**config.mk**
```make
export PLATFORM = asap7
export DESIGN_NAME = bus_demux_8085_flat
export DESIGN_NICKNAME = d
export VERILOG_FILES = /design/src/rtl/bus_demux_8085_if.sv /design/src/rtl/bus_demux_8085.sv /design/src/flat_wrapper.sv
export SDC_FILE = /design/constraint.sdc
export NUM_CORES = 1
export LEC_CHECK = 0
export ABC_AREA = 1
export BUFFER_PORTS_ARGS = -buffer_cell BUFx2_ASAP7_75t_R
export CAP_MARGIN = 5
export CORE_MARGIN = 1.2
export CORE_UTILIZATION = 56
export CORNER = BC
export CTS_BUF_LIST = BUFx8_ASAP7_75t_R BUFx16f_ASAP7_75t_R
export DETAILED_ROUTE_END_ITERATION = 6
export PLACE_DENSITY = 0.95
export SLEW_MARGIN = 30
export SYNTH_ARGS = -nofsm -noshare
export SYNTH_HDL_FRONTEND = slang
export SYNTH_SLANG_ARGS = --single-unit
```
**constraint.sdc**
```tcl
# times in ps, capacitances in fF
create_clock -name CLK -period 340 [get_ports CLK]
set_input_delay 34 -clock CLK [delete_from_list [all_inputs] [get_ports CLK]]
set_output_delay 34 -clock CLK [all_outputs]
set_load 0.5 [all_outputs]
```
**src/rtl/bus_demux_8085_if.sv**
```systemverilog
// 8085 demultiplexed bus bundle: core-side strobes and address/data tap,
// plus the latched address, chip selects and READY returned to the core.
interface bus_demux_8085_if;
    logic [7:0]  AD;
    logic [7:0]  A;
    logic        ALE;
    logic        RDn;
    logic        WRn;
    logic        IO_Mn;
    logic [15:0] ADDR;
    logic        ROM_CSn;
    logic        RAM_CSn;
    logic        IO_CSn;
    logic        IO_Mn_L;
    logic        UNMAPPED;
    logic        READY;

    modport master (
        output AD, A, ALE, RDn, WRn, IO_Mn,
        input  ADDR, ROM_CSn, RAM_CSn, IO_CSn, IO_Mn_L, UNMAPPED, READY
    );

    modport slave (
        input  AD, A, ALE, RDn, WRn, IO_Mn,
        output ADDR, ROM_CSn, RAM_CSn, IO_CSn, IO_Mn_L, UNMAPPED, READY
    );
endinterface

```
**src/rtl/bus_demux_8085.sv**
```systemverilog
// 8085 bus front end: ALE address latch, registered region decode and
// per-region wait-state READY generation.
module bus_demux_8085 #(
    parameter logic [4:0] ROM_BASE = 5'b00000,
    parameter logic [7:0] RAM_PAGE = 8'h20,
    parameter logic [3:0] IO_BASE  = 4'h0,
    parameter logic [3:0] ROM_WAIT = 4'd1,
    parameter logic [3:0] RAM_WAIT = 4'd0,
    parameter logic [3:0] IO_WAIT  = 4'd2
) (
    input logic               CLK,
    input logic               RESET,
    bus_demux_8085_if.slave   bus
);

    typedef enum logic [1:0] {S_IDLE, S_ADDR, S_WAIT, S_RELEASE} state_t;

    state_t      state, state_next;
    logic [15:0] addr;
    logic        io_m_l;
    logic        rom_csn, ram_csn, io_csn;
    logic        unmapped;
    logic        ready, ready_next;
    logic [3:0]  cnt, cnt_next;

    logic        stb;
    logic [15:0] addr_in;
    logic        rom_hit, ram_hit, io_hit;
    logic [3:0]  sel_wait;

    assign stb     = ~bus.RDn | ~bus.WRn;
    assign addr_in = {bus.A, bus.AD};

    // Decode is taken from the incoming address so the selects land on the ALE edge.
    always_comb begin
        rom_hit = ~bus.IO_Mn & (addr_in[15:11] == ROM_BASE);
        ram_hit = ~bus.IO_Mn & (addr_in[15:8] == RAM_PAGE) & ~rom_hit;
        io_hit  =  bus.IO_Mn & (addr_in[7:4] == IO_BASE);
    end

    always_comb begin
        if (!rom_csn)      sel_wait = ROM_WAIT;
        else if (!ram_csn) sel_wait = RAM_WAIT;
        else if (!io_csn)  sel_wait = IO_WAIT;
        else               sel_wait = '0;
    end

    always_ff @(posedge CLK) begin
        if (RESET) begin
            state    <= S_IDLE;
            ready    <= 1'b1;
            cnt      <= '0;
            addr     <= '0;
            io_m_l   <= 1'b0;
            rom_csn  <= 1'b1;
            ram_csn  <= 1'b1;
            io_csn   <= 1'b1;
            unmapped <= 1'b0;
        end else begin
            state <= state_next;
            ready <= ready_next;
            cnt   <= cnt_next;
            if (bus.ALE) begin
                addr     <= addr_in;
                io_m_l   <= bus.IO_Mn;
                rom_csn  <= ~rom_hit;
                ram_csn  <= ~ram_hit;
                io_csn   <= ~io_hit;
                unmapped <= ~(rom_hit | ram_hit | io_hit);
            end
        end
    end

    always_comb begin
        state_next = state;
        if (bus.ALE) begin
            state_next = S_ADDR;
        end else begin
            case (state)
                S_IDLE:    state_next = S_IDLE;
                S_ADDR:    if (stb) state_next = (sel_wait == '0) ? S_RELEASE : S_WAIT;
                S_WAIT:    if (cnt <= 4'd1) state_next = S_RELEASE;
                S_RELEASE: if (!stb) state_next = S_IDLE;
                default:   state_next = S_IDLE;
            endcase
        end
    end

    always_comb begin
        ready_next = ready;
        cnt_next   = cnt;
        if (bus.ALE) begin
            ready_next = 1'b1;
            cnt_next   = '0;
        end else begin
            case (state)
                S_ADDR: begin
                    if (stb && sel_wait != '0) begin
                        ready_next = 1'b0;
                        cnt_next   = sel_wait;
                    end
                end
                S_WAIT: begin
                    cnt_next = cnt - 4'd1;
                    if (cnt <= 4'd1) ready_next = 1'b1;
                end
                default: ready_next = 1'b1;
            endcase
        end
    end

    assign bus.ADDR     = addr;
    assign bus.IO_Mn_L  = io_m_l;
    assign bus.ROM_CSn  = rom_csn;
    assign bus.RAM_CSn  = ram_csn;
    assign bus.IO_CSn   = io_csn;
    assign bus.UNMAPPED = unmapped;
    assign bus.READY    = ready;

endmodule

```
**src/flat_wrapper.sv**
```systemverilog
// flat-port wrapper written by rule: the top's interface ports become plain ports
module bus_demux_8085_flat 
#(
    parameter logic [4:0] ROM_BASE = 5'b00000,
    parameter logic [7:0] RAM_PAGE = 8'h20,
    parameter logic [3:0] IO_BASE  = 4'h0,
    parameter logic [3:0] ROM_WAIT = 4'd1,
    parameter logic [3:0] RAM_WAIT = 4'd0,
    parameter logic [3:0] IO_WAIT  = 4'd2
)
  (CLK, RESET, bus_AD, bus_A, bus_ALE, bus_RDn, bus_WRn, bus_IO_Mn, bus_ADDR, bus_ROM_CSn, bus_RAM_CSn, bus_IO_CSn, bus_IO_Mn_L, bus_UNMAPPED, bus_READY);
  bus_demux_8085_if bus_i ();
  input logic CLK;
  input logic RESET;
  input wire logic [$bits(bus_i.AD)-1:0] bus_AD;
  input wire logic [$bits(bus_i.A)-1:0] bus_A;
  input wire logic [$bits(bus_i.ALE)-1:0] bus_ALE;
  input wire logic [$bits(bus_i.RDn)-1:0] bus_RDn;
  input wire logic [$bits(bus_i.WRn)-1:0] bus_WRn;
  input wire logic [$bits(bus_i.IO_Mn)-1:0] bus_IO_Mn;
  output wire logic [$bits(bus_i.ADDR)-1:0] bus_ADDR;
  output wire logic [$bits(bus_i.ROM_CSn)-1:0] bus_ROM_CSn;
  output wire logic [$bits(bus_i.RAM_CSn)-1:0] bus_RAM_CSn;
  output wire logic [$bits(bus_i.IO_CSn)-1:0] bus_IO_CSn;
  output wire logic [$bits(bus_i.IO_Mn_L)-1:0] bus_IO_Mn_L;
  output wire logic [$bits(bus_i.UNMAPPED)-1:0] bus_UNMAPPED;
  output wire logic [$bits(bus_i.READY)-1:0] bus_READY;
  assign bus_i.AD = bus_AD;
  assign bus_i.A = bus_A;
  assign bus_i.ALE = bus_ALE;
  assign bus_i.RDn = bus_RDn;
  assign bus_i.WRn = bus_WRn;
  assign bus_i.IO_Mn = bus_IO_Mn;
  assign bus_ADDR = bus_i.ADDR;
  assign bus_ROM_CSn = bus_i.ROM_CSn;
  assign bus_RAM_CSn = bus_i.RAM_CSn;
  assign bus_IO_CSn = bus_i.IO_CSn;
  assign bus_IO_Mn_L = bus_i.IO_Mn_L;
  assign bus_UNMAPPED = bus_i.UNMAPPED;
  assign bus_READY = bus_i.READY;
  bus_demux_8085 #(.ROM_BASE(ROM_BASE), .RAM_PAGE(RAM_PAGE), .IO_BASE(IO_BASE), .ROM_WAIT(ROM_WAIT), .RAM_WAIT(RAM_WAIT), .IO_WAIT(IO_WAIT)) u_core (.CLK(CLK), .RESET(RESET), .bus(bus_i));
endmodule
```
**asap7_excerpts/config.mk**
```make
# From asap7/config.mk (excerpt)
# The design's config.mk overrides what is set with ?=.
export DONT_USE_CELLS          = *x1p*_ASAP7* *xp*_ASAP7*
export DONT_USE_CELLS          += SDF* ICG*
export IO_PLACER_H             ?= M4
export IO_PLACER_V             ?= M5
export MIN_ROUTING_LAYER       ?= M2
export MIN_CLK_ROUTING_LAYER   ?= M4
export MAX_ROUTING_LAYER       ?= M7
```
**asap7_excerpts/tech.lef**
```lef
# From asap7/lef/asap7_tech_1x_201209.lef (excerpt)
LAYER M2
  TYPE ROUTING ;
  DIRECTION HORIZONTAL ;
  WIDTH 0.018 ;
  PITCH 0.045 0.036 ;
END M2
LAYER M3
  TYPE ROUTING ;
  DIRECTION VERTICAL ;
  PITCH 0.036 ;
  WIDTH 0.018 ;
END M3
LAYER M4
  TYPE ROUTING ;
  DIRECTION HORIZONTAL ;
  PITCH 0.048 ;
  WIDTH 0.024 ;
END M4
LAYER M5
  TYPE ROUTING ;
  DIRECTION VERTICAL ;
  PITCH 0.048 ;
  WIDTH 0.024 ;
END M5
LAYER M6
  TYPE ROUTING ;
  DIRECTION HORIZONTAL ;
  PITCH 0.064 ;
  WIDTH 0.032 ;
END M6
LAYER M7
  TYPE ROUTING ;
  DIRECTION VERTICAL ;
  PITCH 0.064 ;
  WIDTH 0.032 ;
  TYPE ROUTING ;
  DIRECTION VERTICAL ;
END M7
# From asap7/lef/asap7sc7p5t_28_R_1x_220121a.lef (excerpt)
SITE asap7sc7p5t
  CLASS CORE ;
  SIZE 0.054 BY 0.270 ;
END asap7sc7p5t
```
**asap7_excerpts/setRC.tcl**
```tcl
# From asap7/setRC.tcl (excerpt)
# kohm/um and fF/um, for estimates until the routed wires are extracted.
set_layer_rc -layer M2 -resistance 4.62311E-02 -capacitance 1.84542E-01
set_layer_rc -layer M3 -resistance 3.63251E-02 -capacitance 1.53955E-01
set_layer_rc -layer M4 -resistance 2.03083E-02 -capacitance 1.89434E-01
set_layer_rc -layer M5 -resistance 1.93005E-02 -capacitance 1.71593E-01
set_layer_rc -layer M6 -resistance 1.18619E-02 -capacitance 1.76146E-01
set_layer_rc -layer M7 -resistance 1.25311E-02 -capacitance 1.47030E-01
set_wire_rc -signal -resistance 3.23151E-02 -capacitance 1.73323E-01
set_wire_rc -clock -resistance 5.13971E-02 -capacitance 1.44549E-01
```
**asap7_excerpts/cells.lib**
```liberty
/* An excerpt, not the whole library; the values are those that the flow read. It holds, for a
   selection of cell families, the type with the most instances after synthesis (run 1). It also
   covers part of the worst setup path after synthesis (run 1). Some of that path's arcs have their
   delay table, with only the index points near the path's slews and loads. Units and nominal
   conditions, the same in each file, are given once. Other cells, attributes and tables are
   omitted. */
/* asap7/lib/NLDM/asap7sc7p5t_AO_RVT_FF_nldm_211120.lib.gz */
library (asap7sc7p5t_AO_RVT_FF_nldm_211120) {
  delay_model : table_lookup;
  capacitive_load_unit (1,ff);
  leakage_power_unit : "1pW";
  time_unit : "1ps";
  voltage_unit : "1V";
  nom_temperature : 0;
  nom_voltage : 0.77;
  operating_conditions (PVT_0P77V_0C) {
    process : 1;
    temperature : 0;
    voltage : 0.77;
  }
  cell (AO22x1_ASAP7_75t_R) {
    area : 0.13122;
    leakage_power () {
      value : 71.8776;
    }
    pin (Y) {
      direction : output;
      function : "(A1 * A2) + (B1 * B2)";
    }
    pin (A1) {
      direction : input;
      capacitance : 0.415121;
      rise_capacitance : 0.415121;
      fall_capacitance : 0.414887;
    }
    pin (A2) {
      direction : input;
      capacitance : 0.451093;
      rise_capacitance : 0.445555;
      fall_capacitance : 0.451093;
    }
    pin (B1) {
      direction : input;
      capacitance : 0.439486;
      rise_capacitance : 0.439486;
      fall_capacitance : 0.434294;
    }
    pin (B2) {
      direction : input;
      capacitance : 0.466129;
      rise_capacitance : 0.466129;
      fall_capacitance : 0.465552;
    }
  }
}
/* asap7/lib/NLDM/asap7sc7p5t_INVBUF_RVT_FF_nldm_220122.lib.gz */
library (asap7sc7p5t_INVBUF_RVT_FF_nldm_211120) {
  lu_table_template (delay_template_7x7_x1) {
    variable_1 : input_net_transition;
    variable_2 : total_output_net_capacitance;
  }
  cell (INVx1_ASAP7_75t_R) {
    area : 0.04374;
    leakage_power () {
      value : 32.6162;
    }
    pin (Y) {
      direction : output;
      function : "!A";
    }
    pin (A) {
      direction : input;
      capacitance : 0.683716;
      rise_capacitance : 0.683678;
      fall_capacitance : 0.683716;
    }
  }
  cell (INVx3_ASAP7_75t_R) {
    area : 0.0729;
    pin (Y) {
      direction : output;
      function : "!A";
      timing () {
        related_pin : "A";
        timing_sense : negative_unate;
        timing_type : combinational;
        cell_fall (delay_template_7x7_x1) {
          index_1 ("20, 40");
          index_2 ("2.88, 5.76");
          values ( \
            "8.23703, 11.5694", \
            "10.3766, 14.8628" \
          );
        }
      }
    }
    pin (A) {
      direction : input;
      capacitance : 1.95945;
      rise_capacitance : 1.95867;
      fall_capacitance : 1.95945;
    }
  }
}
/* asap7/lib/NLDM/asap7sc7p5t_OA_RVT_FF_nldm_211120.lib.gz */
library (asap7sc7p5t_OA_RVT_FF_nldm_211120) {
  lu_table_template (delay_template_7x7_x1) {
    variable_1 : input_net_transition;
    variable_2 : total_output_net_capacitance;
  }
  cell (OA21x2_ASAP7_75t_R) {
    area : 0.10206;
    pin (Y) {
      direction : output;
      function : "(A1 * B) + (A2 * B)";
      timing () {
        related_pin : "A2";
        timing_sense : positive_unate;
        timing_type : combinational;
        cell_fall (delay_template_7x7_x1) {
          index_1 ("20, 40");
          index_2 ("1.44, 2.88");
          values ( \
            "21.2878, 23.7336", \
            "25.9783, 28.526" \
          );
        }
      }
    }
    pin (A1) {
      direction : input;
      capacitance : 0.618357;
      rise_capacitance : 0.61012;
      fall_capacitance : 0.618357;
    }
    pin (A2) {
      direction : input;
      capacitance : 0.64849;
      rise_capacitance : 0.64849;
      fall_capacitance : 0.648421;
    }
    pin (B) {
      direction : input;
      capacitance : 0.636321;
      rise_capacitance : 0.636321;
      fall_capacitance : 0.629252;
    }
  }
}
/* asap7/lib/NLDM/asap7sc7p5t_SIMPLE_RVT_FF_nldm_211120.lib.gz */
library (asap7sc7p5t_SIMPLE_RVT_FF_nldm_250407) {
  lu_table_template (delay_template_7x7) {
    variable_1 : input_net_transition;
    variable_2 : total_output_net_capacitance;
  }
  cell (NAND2x1_ASAP7_75t_R) {
    area : 0.08748;
    cell_leakage_power : 73.0228;
    leakage_power () {
      value : 73.0228;
    }
    pin (Y) {
      direction : output;
      function : "(!A) + (!B)";
    }
    pin (A) {
      direction : input;
      capacitance : 1.07898;
      rise_capacitance : 1.07898;
      fall_capacitance : 1.04531;
    }
    pin (B) {
      direction : input;
      capacitance : 1.08055;
      rise_capacitance : 1.07894;
      fall_capacitance : 1.08055;
    }
  }
  cell (NOR2x1_ASAP7_75t_R) {
    area : 0.08748;
    pin (Y) {
      direction : output;
      function : "(!A * !B)";
      timing () {
        related_pin : "A";
        timing_sense : negative_unate;
        timing_type : combinational;
        cell_fall (delay_template_7x7) {
          index_1 ("20, 40");
          index_2 ("2.88, 5.76, 11.52");
          values ( \
            "16.8839, 23.7075, 37.1277", \
            "21.8466, 29.9675, 43.6113" \
          );
        }
      }
    }
    pin (A) {
      direction : input;
      capacitance : 1.08944;
      rise_capacitance : 1.05275;
      fall_capacitance : 1.08944;
    }
    pin (B) {
      direction : input;
      capacitance : 1.10419;
      rise_capacitance : 1.10419;
      fall_capacitance : 1.10223;
    }
  }
  cell (NOR2x2_ASAP7_75t_R) {
    area : 0.1458;
    pin (Y) {
      direction : output;
      function : "(!A * !B)";
      timing () {
        related_pin : "A";
        timing_sense : negative_unate;
        timing_type : combinational;
        cell_rise (delay_template_7x7) {
          index_1 ("5, 10, 20, 40");
          index_2 ("1.44, 2.88, 5.76");
          values ( \
            "6.8297, 8.7579, 12.5229", \
            "8.0315, 10.0268, 13.8147", \
            "9.58337, 11.9701, 16.1739", \
            "11.6661, 14.6001, 19.6314" \
          );
        }
      }
      timing () {
        related_pin : "B";
        timing_sense : negative_unate;
        timing_type : combinational;
        cell_rise (delay_template_7x7) {
          index_1 ("10, 20");
          index_2 ("5.76, 11.52");
          values ( \
            "13.4041, 20.9057", \
            "16.54, 24.08" \
          );
        }
      }
    }
    pin (A) {
      direction : input;
      capacitance : 2.10831;
      rise_capacitance : 2.03878;
      fall_capacitance : 2.10831;
    }
    pin (B) {
      direction : input;
      capacitance : 2.22658;
      rise_capacitance : 2.22658;
      fall_capacitance : 2.22236;
    }
  }
}
/* asap7/lib/NLDM/asap7sc7p5t_SEQ_RVT_FF_nldm_220123.lib */
library (asap7sc7p5t_SEQ_RVT_FF_nldm_220123) {
  lu_table_template (delay_template_7x7) {
    variable_1 : input_net_transition;
    variable_2 : total_output_net_capacitance;
  }
  cell (DFFHQNx1_ASAP7_75t_R) {
    area : 0.2916;
    leakage_power () {
      value : 150.698;
    }
    pin (QN) {
      direction : output;
      function : "IQN";
      timing () {
        related_pin : "CLK";
        timing_sense : non_unate;
        timing_type : rising_edge;
        cell_rise (delay_template_7x7) {
          index_1 ("5, 10");
          index_2 ("2.88, 5.76, 11.52");
          values ( \
            "42.5329, 51.6495, 67.6078", \
            "44.0722, 53.2093, 69.1807" \
          );
        }
      }
    }
    pin (CLK) {
      direction : input;
      capacitance : 0.52201;
      rise_capacitance : 0.517449;
      fall_capacitance : 0.52201;
    }
    pin (D) {
      direction : input;
      capacitance : 0.62135;
      rise_capacitance : 0.62135;
      fall_capacitance : 0.619256;
    }
    ff (IQN,IQNN) {
      clocked_on : "CLK";
      next_state : "!D";
    }
  }
}
```
Use of the excerpt's cells after synthesis (run 1):

Cells by type
* INVx1: number 32, total area 1.400 sq um
* DFFHQNx1: number 28, total area 8.165 sq um
* AO22x1: number 17, total area 2.231 sq um
* NAND2x1: number 13, total area 1.137 sq um
* NOR2x1: number 11, total area 0.962 sq um
* OA21x2: number 5, total area 0.510 sq um
* NOR2x2: number 2, total area 0.292 sq um
* INVx3: number 2, total area 0.146 sq um
* other types (14): number 41, total area 4.491 sq um
* total: number 151, total area 19.333 sq um

Cell delays on the worst setup path before layout (run 1):

OpenSTA, ideal clock, no wires.

* path kind: flip-flop to flip-flop
* launch clock arrival: 0.0 ps

Arcs
* DFFHQNx1: timing arc CLK -> QN, edges rise -> rise, slew at the input 0.0 ps, load 3.18 fF, cell delay 41.9 ps
* INVx3: timing arc A -> Y, edges rise -> fall, slew at the input 27.6 ps, load 5.08 fF, cell delay 11.9 ps
* NOR2x2: timing arc B -> Y, edges fall -> rise, slew at the input 14.6 ps, load 7.32 fF, cell delay 16.9 ps
* NOR2x1: timing arc A -> Y, edges rise -> fall, slew at the input 28.2 ps, load 4.32 fF, cell delay 22.6 ps
* OA21x2: timing arc A2 -> Y, edges fall -> fall, slew at the input 29.1 ps, load 2.11 fF, cell delay 24.6 ps
* NOR2x2: timing arc A -> Y, edges fall -> rise, slew at the input 10.3 ps, load 0.62 fF, cell delay 6.9 ps

* arrival: 124.9 ps
* data required time: 324.8 ps
* slack: 199.9 ps

==> results.cfg, run 1 <==
[outcome]
run_status = finished clean

[sta]
finClkSkew_ps = 1.30
rsz0062_at_grt = false
period_share = 0.445
slew_violations = 0
hold_ws_ps = 11.2
final_hold_viol_count = 0
setup_tns_ps = 0
setup_viol = 0
max_slew.worst_pin.slew_ps = 70.7
fmax_mhz = 6610
slew_headroom = 0.779
period_minus_slack_ps = 151

[placed_design]
dp_hpwl_um = 295
port_buffers = 43
place_congestion = 0.513
placed_area_um2 = 23.4

[power]
ir_drop_uv = 7550
p_leak_nw = 13.8
powerDensity_mw_per_mm2 = 10900

[cells_and_area]
synthToLayoutAreaGrowth_pct = 24.4
final.fill_count = 153
final_layout_size_suffix_gt1_frac = 0.338
final_area_um2 = 24.0
nets = 218
antennaDiodeCount = 0

[clock_network]
cts_tree = built
cts_root_buf = BUFx8
clk_pin_slew_ps = 14
numCtsBuffers = 3
postCtsSetupBuffers = 0
cts_hold_buf = 0
clock_path_buffers = 2
clkSinkCount = 28
clk_latency_ps = 35
cts-htree-levels = 1
cts_resized = 0

[synthesis]
synthTopCellsByArea = DFFHQNx1, AO22x1, INVx1
ys_seq_area_frac = 0.422
syn-cell-area_um2 = 19.3
post_synth_num_cell_types = 22
synth.net_count = 173
yosys_register_bits = 28
syn_area_per_cell_um2 = 0.128
synth_warnings = 1
synth_top_cell_by_area = DFFHQNx1
yosysTopAreaCellShare = 0.422
syn-instance-count = 151

[worst_hold_path]
hold_depth = 2
hold_path_class = input pin to flop
hold_path_startpoint = bus_AD[0]
min_to = u_core.bus.ADDR[0]

[worst_setup_path]
worstSetupPathType = flop to output pin
rrSetupSlack_ps = 197
start_kind = flop
reg2reg_depth = 5
critPathMaxFanout = 4
worstSetupEndpointType = output pin
regToRegEndpoint = u_core.cnt[0]
cp.arrival_ps = 117
cp_slowest_cell = DFFHQNx1
crit_chain = INVx5 > BUFx2
crit_path_start = u_core.bus.ROM_CSn
cpPeakStageDelay_ps = 58
required_ps = 306
r2r-start = u_core.state[0]

[flow_run]
max_cap_viol_count = 0

[detailed_routing]
routedWlPerCell_um = 1.47
drt_first_pass_iters = 2
vias = 1372
final_antenna_net_count = 0
wl_m4_um = 48
wl_m2_um = 113
detail_route.vias_per_cell = 5.79
drt_iter0_markers = 9
drt_wl_total_um = 348
drc = 0
route.m3.wl_um = 162

[die]
core_area_um2 = 33.1
initial_core_util = 0.585
dieHeight_um = 8.28
dieWidth_um = 8.28
core.rowCount = 21
pin_count = 44
die-area_um2 = 68.5

[global_route]
grt_max_degree = 24
grt-ovfl-total = 0
grt_usage = 0.0671
grt_pass1_vias = 1404
grt_first_pass_wirelength_um = 593
==> worst max-delay path by stage <==
stage	endpoint	slack [ps]	cells after the start
global placement	u_core.cnt[0]	194	7
global route	bus_RAM_CSn	185	2
floorplan	u_core.cnt[0]	200	5
detailed placement	u_core.cnt[0]	191	7
finish	bus_ROM_CSn	189	2
CTS	bus_ROM_CSn	189	2
==> critical path: cells and delay by family (launching register included) <==
kind / cells / cell delay, ps
flip-flops: 1 / 58
buffers and inverters: 2 / 24
==> where the power goes <==
part           switching [mW]  total (mW)  internal (mW)
Clock                  0.0390      0.0808         0.0418
Combinational          0.0253      0.0456         0.0202
Sequential            0.00375       0.135          0.132
Total                  0.0681       0.262          0.194
==> layout make-up <==
| type | count | area, um^2 | share of cell area |
|---|---|---|---|
| timing repair buffer | 43 | 3.13 | 0.130 |
| tap | 42 | 1.22 | 0.0509 |
| inverter | 38 | 1.85 | 0.0770 |
| multi-input combinational | 82 | 9.07 | 0.377 |
| clock inverter | 1 | 0.0729 | 0.00303 |
| clock buffer | 3 | 0.525 | 0.0218 |
| sequential | 28 | 8.16 | 0.340 |
==> metal layers <==
metal,GRT usage,vias up,share of wire
M7,0,-,0
M6,0,0,0
M5,0.0316,0,0.066
M4,0.0475,25,0.14
M3,0.130,74,0.47
M2,0.121,707,0.32
M1,-,566,-
==> logic make-up (layout without fill, tap and decap cells) <==
| logic type | Yosys count | in the layout | synth area share |
|---|---|---|---|
| flip-flops | 28 | 28 | 0.422 |
| XOR/XNOR | 1 | 1 | 0.00830 |
| buffers and inverters | 41 | 85 | 0.109 |
| AO/OA/AOI/OAI | 45 | 45 | 0.275 |
| AND/OR/NAND/NOR | 36 | 36 | 0.186 |
==> placed cells by master (no fill, tap or decap), types with 3 or more instances in the layout <==
cell	n
INVx3	3
OA21x2	5
NOR2x1	11
AO22x1	17
OAI21x1	11
INVx1	32
NAND2x1	13
DFFHQNx1	28
AOI21x1	8
BUFx2	43
AO21x1	4
AND2x2	3
BUFx8	3
==> synthesized netlist by cell type, drive strengths merged <==
cell    count
INV        38
DFFHQN     28
AO22       17
NAND2      15
NOR2       13
OAI21      11
AOI21       8
OA21        5
AO21        4
AND2        3
BUF         3
AND3        2
NOR3        2
NAND3       1
XOR2        1
==> sequential cells by signal, summed over array words and instances (netlist names) <==
signal and count:
u_core.state 2, u_core.bus.ROM_CSn 1, u_core.bus.READY 1, u_core.bus.RAM_CSn 1, u_core.bus.IO_Mn_L 1, u_core.cnt 4, u_core.bus.IO_CSn 1, u_core.bus.ADDR 16
u_core.bus.UNMAPPED 1
==> through the flow <==
stage | std cells | worst slack (ps) | power, mW | util
finish | 237 | 189 | 0.262 | 0.727
global placement | 233 | 194 | 0.184 | 0.709
floorplan | 151 | 200 | 0.170 | -
global route | 237 | 185 | 0.269 | 0.727
CTS | 237 | 189 | 0.263 | 0.727
detailed placement | 233 | 191 | 0.185 | 0.709
No activity file was read; power rests on OpenSTA's default activity.
==> inputs of run 2 (changes only) <==
- CORE_UTILIZATION: 56 -> 52
- PLACE_DENSITY: 0.95 -> 0.9
- clock period: 340 -> 145 ps (I/O delays scaled with it)
==> results.cfg, run 2 (synthesis results as in run 1) <==
[outcome]
run_status = finished clean

[die]
pin_count = 44
core_area_um2 = 35.9
core.rowCount = 22
dieWidth_um = 8.50
initial_core_util = 0.538
dieHeight_um = 8.50
die-area_um2 = 72.2

[detailed_routing]
drt_iter0_markers = 10
drc = 0
wl_m2_um = 135
drt_first_pass_iters = 2
vias = 1488
drt_wl_total_um = 409
route.m3.wl_um = 207
final_antenna_net_count = 0
routedWlPerCell_um = 1.55
wl_m4_um = 43
detail_route.vias_per_cell = 5.64

[cells_and_area]
fin_util = 0.726
final_cell_mix = BUFx2, INVx1, DFFHQNx1
final_layout_size_suffix_gt1_frac = 0.418
synthToLayoutAreaGrowth_pct = 35.0
nets = 243
mostFrequentLayoutCell = BUFx2
antennaDiodeCount = 0
largest_reg_flops = 16

[sta]
setup_tns_ps = 0
slew_violations = 0
rsz0062_at_grt = false
slew_headroom = 0.848
final_hold_viol_count = 0
setup_slack_ps = 8.08
finClkSkew_ps = 1.46
period_share = 0.944
setup_viol = 0
period_minus_slack_ps = 137
max_slew.worst_pin.slew_ps = 48.6
fmax_mhz = 7300

[global_route]
top_usage_layer = M3
grt-ovfl-total = 0
grt_pass1_vias = 1592
gr-usage-m3 = 0.166
use_m2 = 0.138
grt_first_pass_wirelength_um = 687
grt_max_degree = 19
grtUsagem4 = 0.0385
grt_usage = 0.0761

[placed_design]
dp_hpwl_um = 307
port_buffers = 43
pre_cts_slack_ps = 4.28
place_congestion = 0.478

[clock_network]
clkSinkCount = 28
cts_root_buf = BUFx8
numCtsBuffers = 3
clk_pin_slew_ps = 15
cts_tree = built
clk_latency_ps = 35
clock_path_buffers = 2
cts-htree-levels = 1

[worst_setup_path]
reg2reg_depth = 6
cp_slowest_cell = DFFHQNx1
start_kind = flop
crit_path_start = u_core.state[0]
critPathTopFamily = flip-flops
path_depth = 6
regToRegEndpoint = u_core.state[0]
critPathMaxFanout = 8
r2r-start = u_core.state[0]
cp.arrival_ps = 165
critPathBufInv = 1
rrSetupSlack_ps = 8
crit_path_end = u_core.state[0]
required_ps = 173
crit_chain = INVx3 > NOR2x2 > OA21x2 > NOR2x1 > OAI21x1 > NAND2x1
worstSetupEndpointType = flop
cpPeakStageDelay_ps = 46
worstSetupPathType = flop to flop

[power]
ir_drop_uv = 8880
powerDensity_mw_per_mm2 = 24400
p_leak_nw = 15.3

[worst_hold_path]
hold_path_class = input pin to flop

[flow_run]
max_cap_viol_count = 0
-- run 2: stage by stage --
| stage | total power, mW | area, um^2 | hold slack, ps | cells |
|---|---|---|---|---|
| after detailed placement | 0.441 | 24.2 | 31.0 | 242 |
| final | 0.637 | 26.1 | 3.47 | 264 |
| after floorplan | 0.398 | 19.3 | 14.8 | 151 |
| after global placement | 0.438 | 24.2 | 30.5 | 242 |
| after CTS | 0.635 | 26.1 | 3.58 | 264 |
| after global routing | 0.651 | 26.1 | 3.39 | 264 |
-- run 2: worst min path at each step --
stage,startpoint,to,slack [ps],cells past startpoint
after floorplan,bus_ALE,u_core.bus.RAM_CSn,15,2
after global placement,bus_AD[2],u_core.bus.ADDR[2],30,2
after detailed placement,bus_AD[3],u_core.bus.ADDR[3],31,2
after CTS,RESET,u_core.state[0],4,4
after global routing,bus_AD[3],u_core.bus.ADDR[3],3,3
final,bus_AD[3],u_core.bus.ADDR[3],3,3
-- run 2: layer usage --
metal,vias to the layer above,part of all wire
M7,-,0
M6,0,0
M5,0,0.056
M4,25,0.11
M3,77,0.51
M2,770,0.33
M1,616,-
-- run 2: what timing repair did --
action | in CTS | in global routing
endpoints found under the hold margin | 19 | 0
gates resized for setup | 0 | 1
hold buffers | 18 | 0
setup buffers | 0 | 0
setup endpoints to repair | 0 | 2
-- run 2: tightest hold or removal path, stage by stage --
cell    delay [ps]
BUFx2           10
BUFx2           12
AO22x1          15
-- run 2: power breakdown --
group,switching (mW),internal (mW)
combinational,0.0657,0.0613
clock,0.0963,0.0982
sequential,0.00767,0.308
total,0.170,0.468
-- run 2: area by class of cell --
type                            instances  area (um^2)
Tap cell                               44         1.28
Multi-Input combinational cell         82         9.07
Inverter                               38         1.87
Sequential cell                        28         8.16
Clock buffer                            3        0.525
Timing Repair Buffer                   68         5.12
Fill cell                             151         9.83
Clock inverter                          1       0.0729
==> inputs of run 3 (changes only) <==
- CORE_ASPECT_RATIO: unset -> 1.5
==> results.cfg, run 3 (synthesis results as in run 1) <==
[worst_setup_path]
critPathBufInv = 2
regToRegEndpoint = u_core.cnt[0]
worstSetupPathType = flop to flop
critPathMaxFanout = 8
cpMostUsedCell = NOR2x2
critPathTopFamily = flip-flops
r2r-start = u_core.state[0]
rrSetupSlack_ps = 6
required_ps = 174
cp.arrival_ps = 168
cpPeakStageDelay_ps = 46
worstSetupEndpointType = flop
reg2reg_depth = 6
start_kind = flop
cp_slowest_cell = DFFHQNx1
crit_chain = INVx3 > NOR2x2 > INVx1 > OAI21x1 > AO21x1 > NOR2x2

[cells_and_area]
final_layout_size_suffix_gt1_frac = 0.416
largest_reg_flops = 16
multi_input_area_um2 = 9.07
antennaDiodeCount = 0
final.fill_count = 160
nets = 242
fin_util = 0.734
final_area_um2 = 26.3
final_cell_mix = BUFx2, INVx1, DFFHQNx1
synthToLayoutAreaGrowth_pct = 36.0
seq_area_um2 = 8.16
mostFrequentLayoutCell = BUFx2

[detailed_routing]
wl_m4_um = 38
wl_m2_um = 133
drt_wl_total_um = 416
final_antenna_net_count = 0
drt_iter0_markers = 14
detail_route.vias_per_cell = 5.41
drc = 0
vias = 1478
route.m3.wl_um = 225
drt_first_pass_iters = 2
routedWlPerCell_um = 1.52

[flow_run]
max_cap_viol_count = 0

[global_route]
grt-ovfl-total = 0
grt_pass1_vias = 1609
use_m2 = 0.130
grt_max_degree = 24
top_usage_layer = M3
grtUsagem4 = 0.0334
gr-usage-m3 = 0.164
grt_first_pass_wirelength_um = 688
grt_usage = 0.0737

[clock_network]
cts_tree = built
cts-htree-levels = 1
numCtsBuffers = 3
clock_path_buffers = 2
clk_latency_ps = 36
clkSinkCount = 28
cts_root_buf = BUFx8
clk_pin_slew_ps = 16
postCtsSetupBuffers = 0

[die]
dieHeight_um = 9.87
pin_count = 44
initial_core_util = 0.540
core_area_um2 = 35.8
core.rowCount = 27
dieWidth_um = 7.38
die-area_um2 = 72.8

[sta]
setup_slack_ps = 5.77
setup_viol = 0
setup_tns_ps = 0
slew_violations = 0
period_share = 0.960
finClkSkew_ps = 1.80
rsz0062_at_grt = false
slew_headroom = 0.846
period_minus_slack_ps = 139
max_slew.worst_pin.slew_ps = 49.3
fmax_mhz = 7180
final_hold_viol_count = 0

[placed_design]
dp_hpwl_um = 317
port_buffers = 43
place_congestion = 0.499
pre_cts_slack_ps = 2.91
placed_area_um2 = 24.4

[power]
switching_share = 0.266
p_int_mw = 0.467
switchingPower_mw = 0.170
p_clk_frac = 0.305
combPwrFrac = 0.199
total_power_mw = 0.637
powerDensity_mw_per_mm2 = 24200
p_leak_nw = 15.3
pwr-share-seq = 0.497
ir_drop_uv = 10100

[outcome]
run_status = finished clean

[worst_hold_path]
hold_depth = 4
min_to = u_core.state[0]
hold_path_startpoint = RESET
hold_path_class = input pin to flop
## run 3: cell count changes in the layout (fill, tap and decap cells not counted), sizes merged
cell	change
BUF	-1
## run 3: area by class of cell
cell class / count / area share
multi-input cells: 82 / 0.345
flip-flops and latches: 28 / 0.310
repair buffers: 67 / 0.191
inverters: 38 / 0.0710
well taps: 54 / 0.0599
clock buffers: 3 / 0.0200
clock inverters: 1 / 0.00277
## run 3: worst max path at each step
stage                          from             to  cells past startpoint
CTS                 u_core.state[0]  u_core.cnt[2]                      7
detailed placement  u_core.state[0]  u_core.cnt[0]                      6
global route        u_core.state[0]  u_core.cnt[0]                      6
global placement    u_core.state[0]  u_core.cnt[2]                      7
finish              u_core.state[0]  u_core.cnt[0]                      6
floorplan           u_core.state[0]  u_core.cnt[0]                      5
## run 3: worst register-to-register path: stages, from the launching register on
cell and delay (ps):
DFFHQNx1 46, INVx3 14, NOR2x2 18, INVx1 16
OAI21x1 9, AO21x1 21, NOR2x2 8
## run 3: metrics by stage
step                      std cells  hold slack (ps)
after global placement          251             30.6
final                           273             1.94
after detailed placement        251             30.7
after CTS                       273             2.38
after floorplan                 151             14.8
after global routing            273             3.14
## run 3: layer usage
metal  part of all wire  vias to the layer above
M7                    0                        -
M6                    0                        0
M5                0.048                        0
M4                0.091                       22
M3                 0.54                       75
M2                 0.32                      767
M1                    -                      614
## run 3: power by group through the flow
stage	combinational (mW)	clock (mW)	sequential [mW]
2_1_floorplan	0.0723	0	0.326
3_3_place_gp	0.112	0	0.326
3_5_place_dp	0.114	0	0.326
4_1_cts	0.125	0.194	0.317
5_1_grt	0.132	0.199	0.317
6_report	0.127	0.194	0.316
## run 3: repair_timing
action | 4_1_cts | 5_1_grt
hold buffers | 18 | 0
gates resized for setup | 0 | 1
hold endpoints to repair | 19 | 0
setup endpoints to repair | 0 | 4
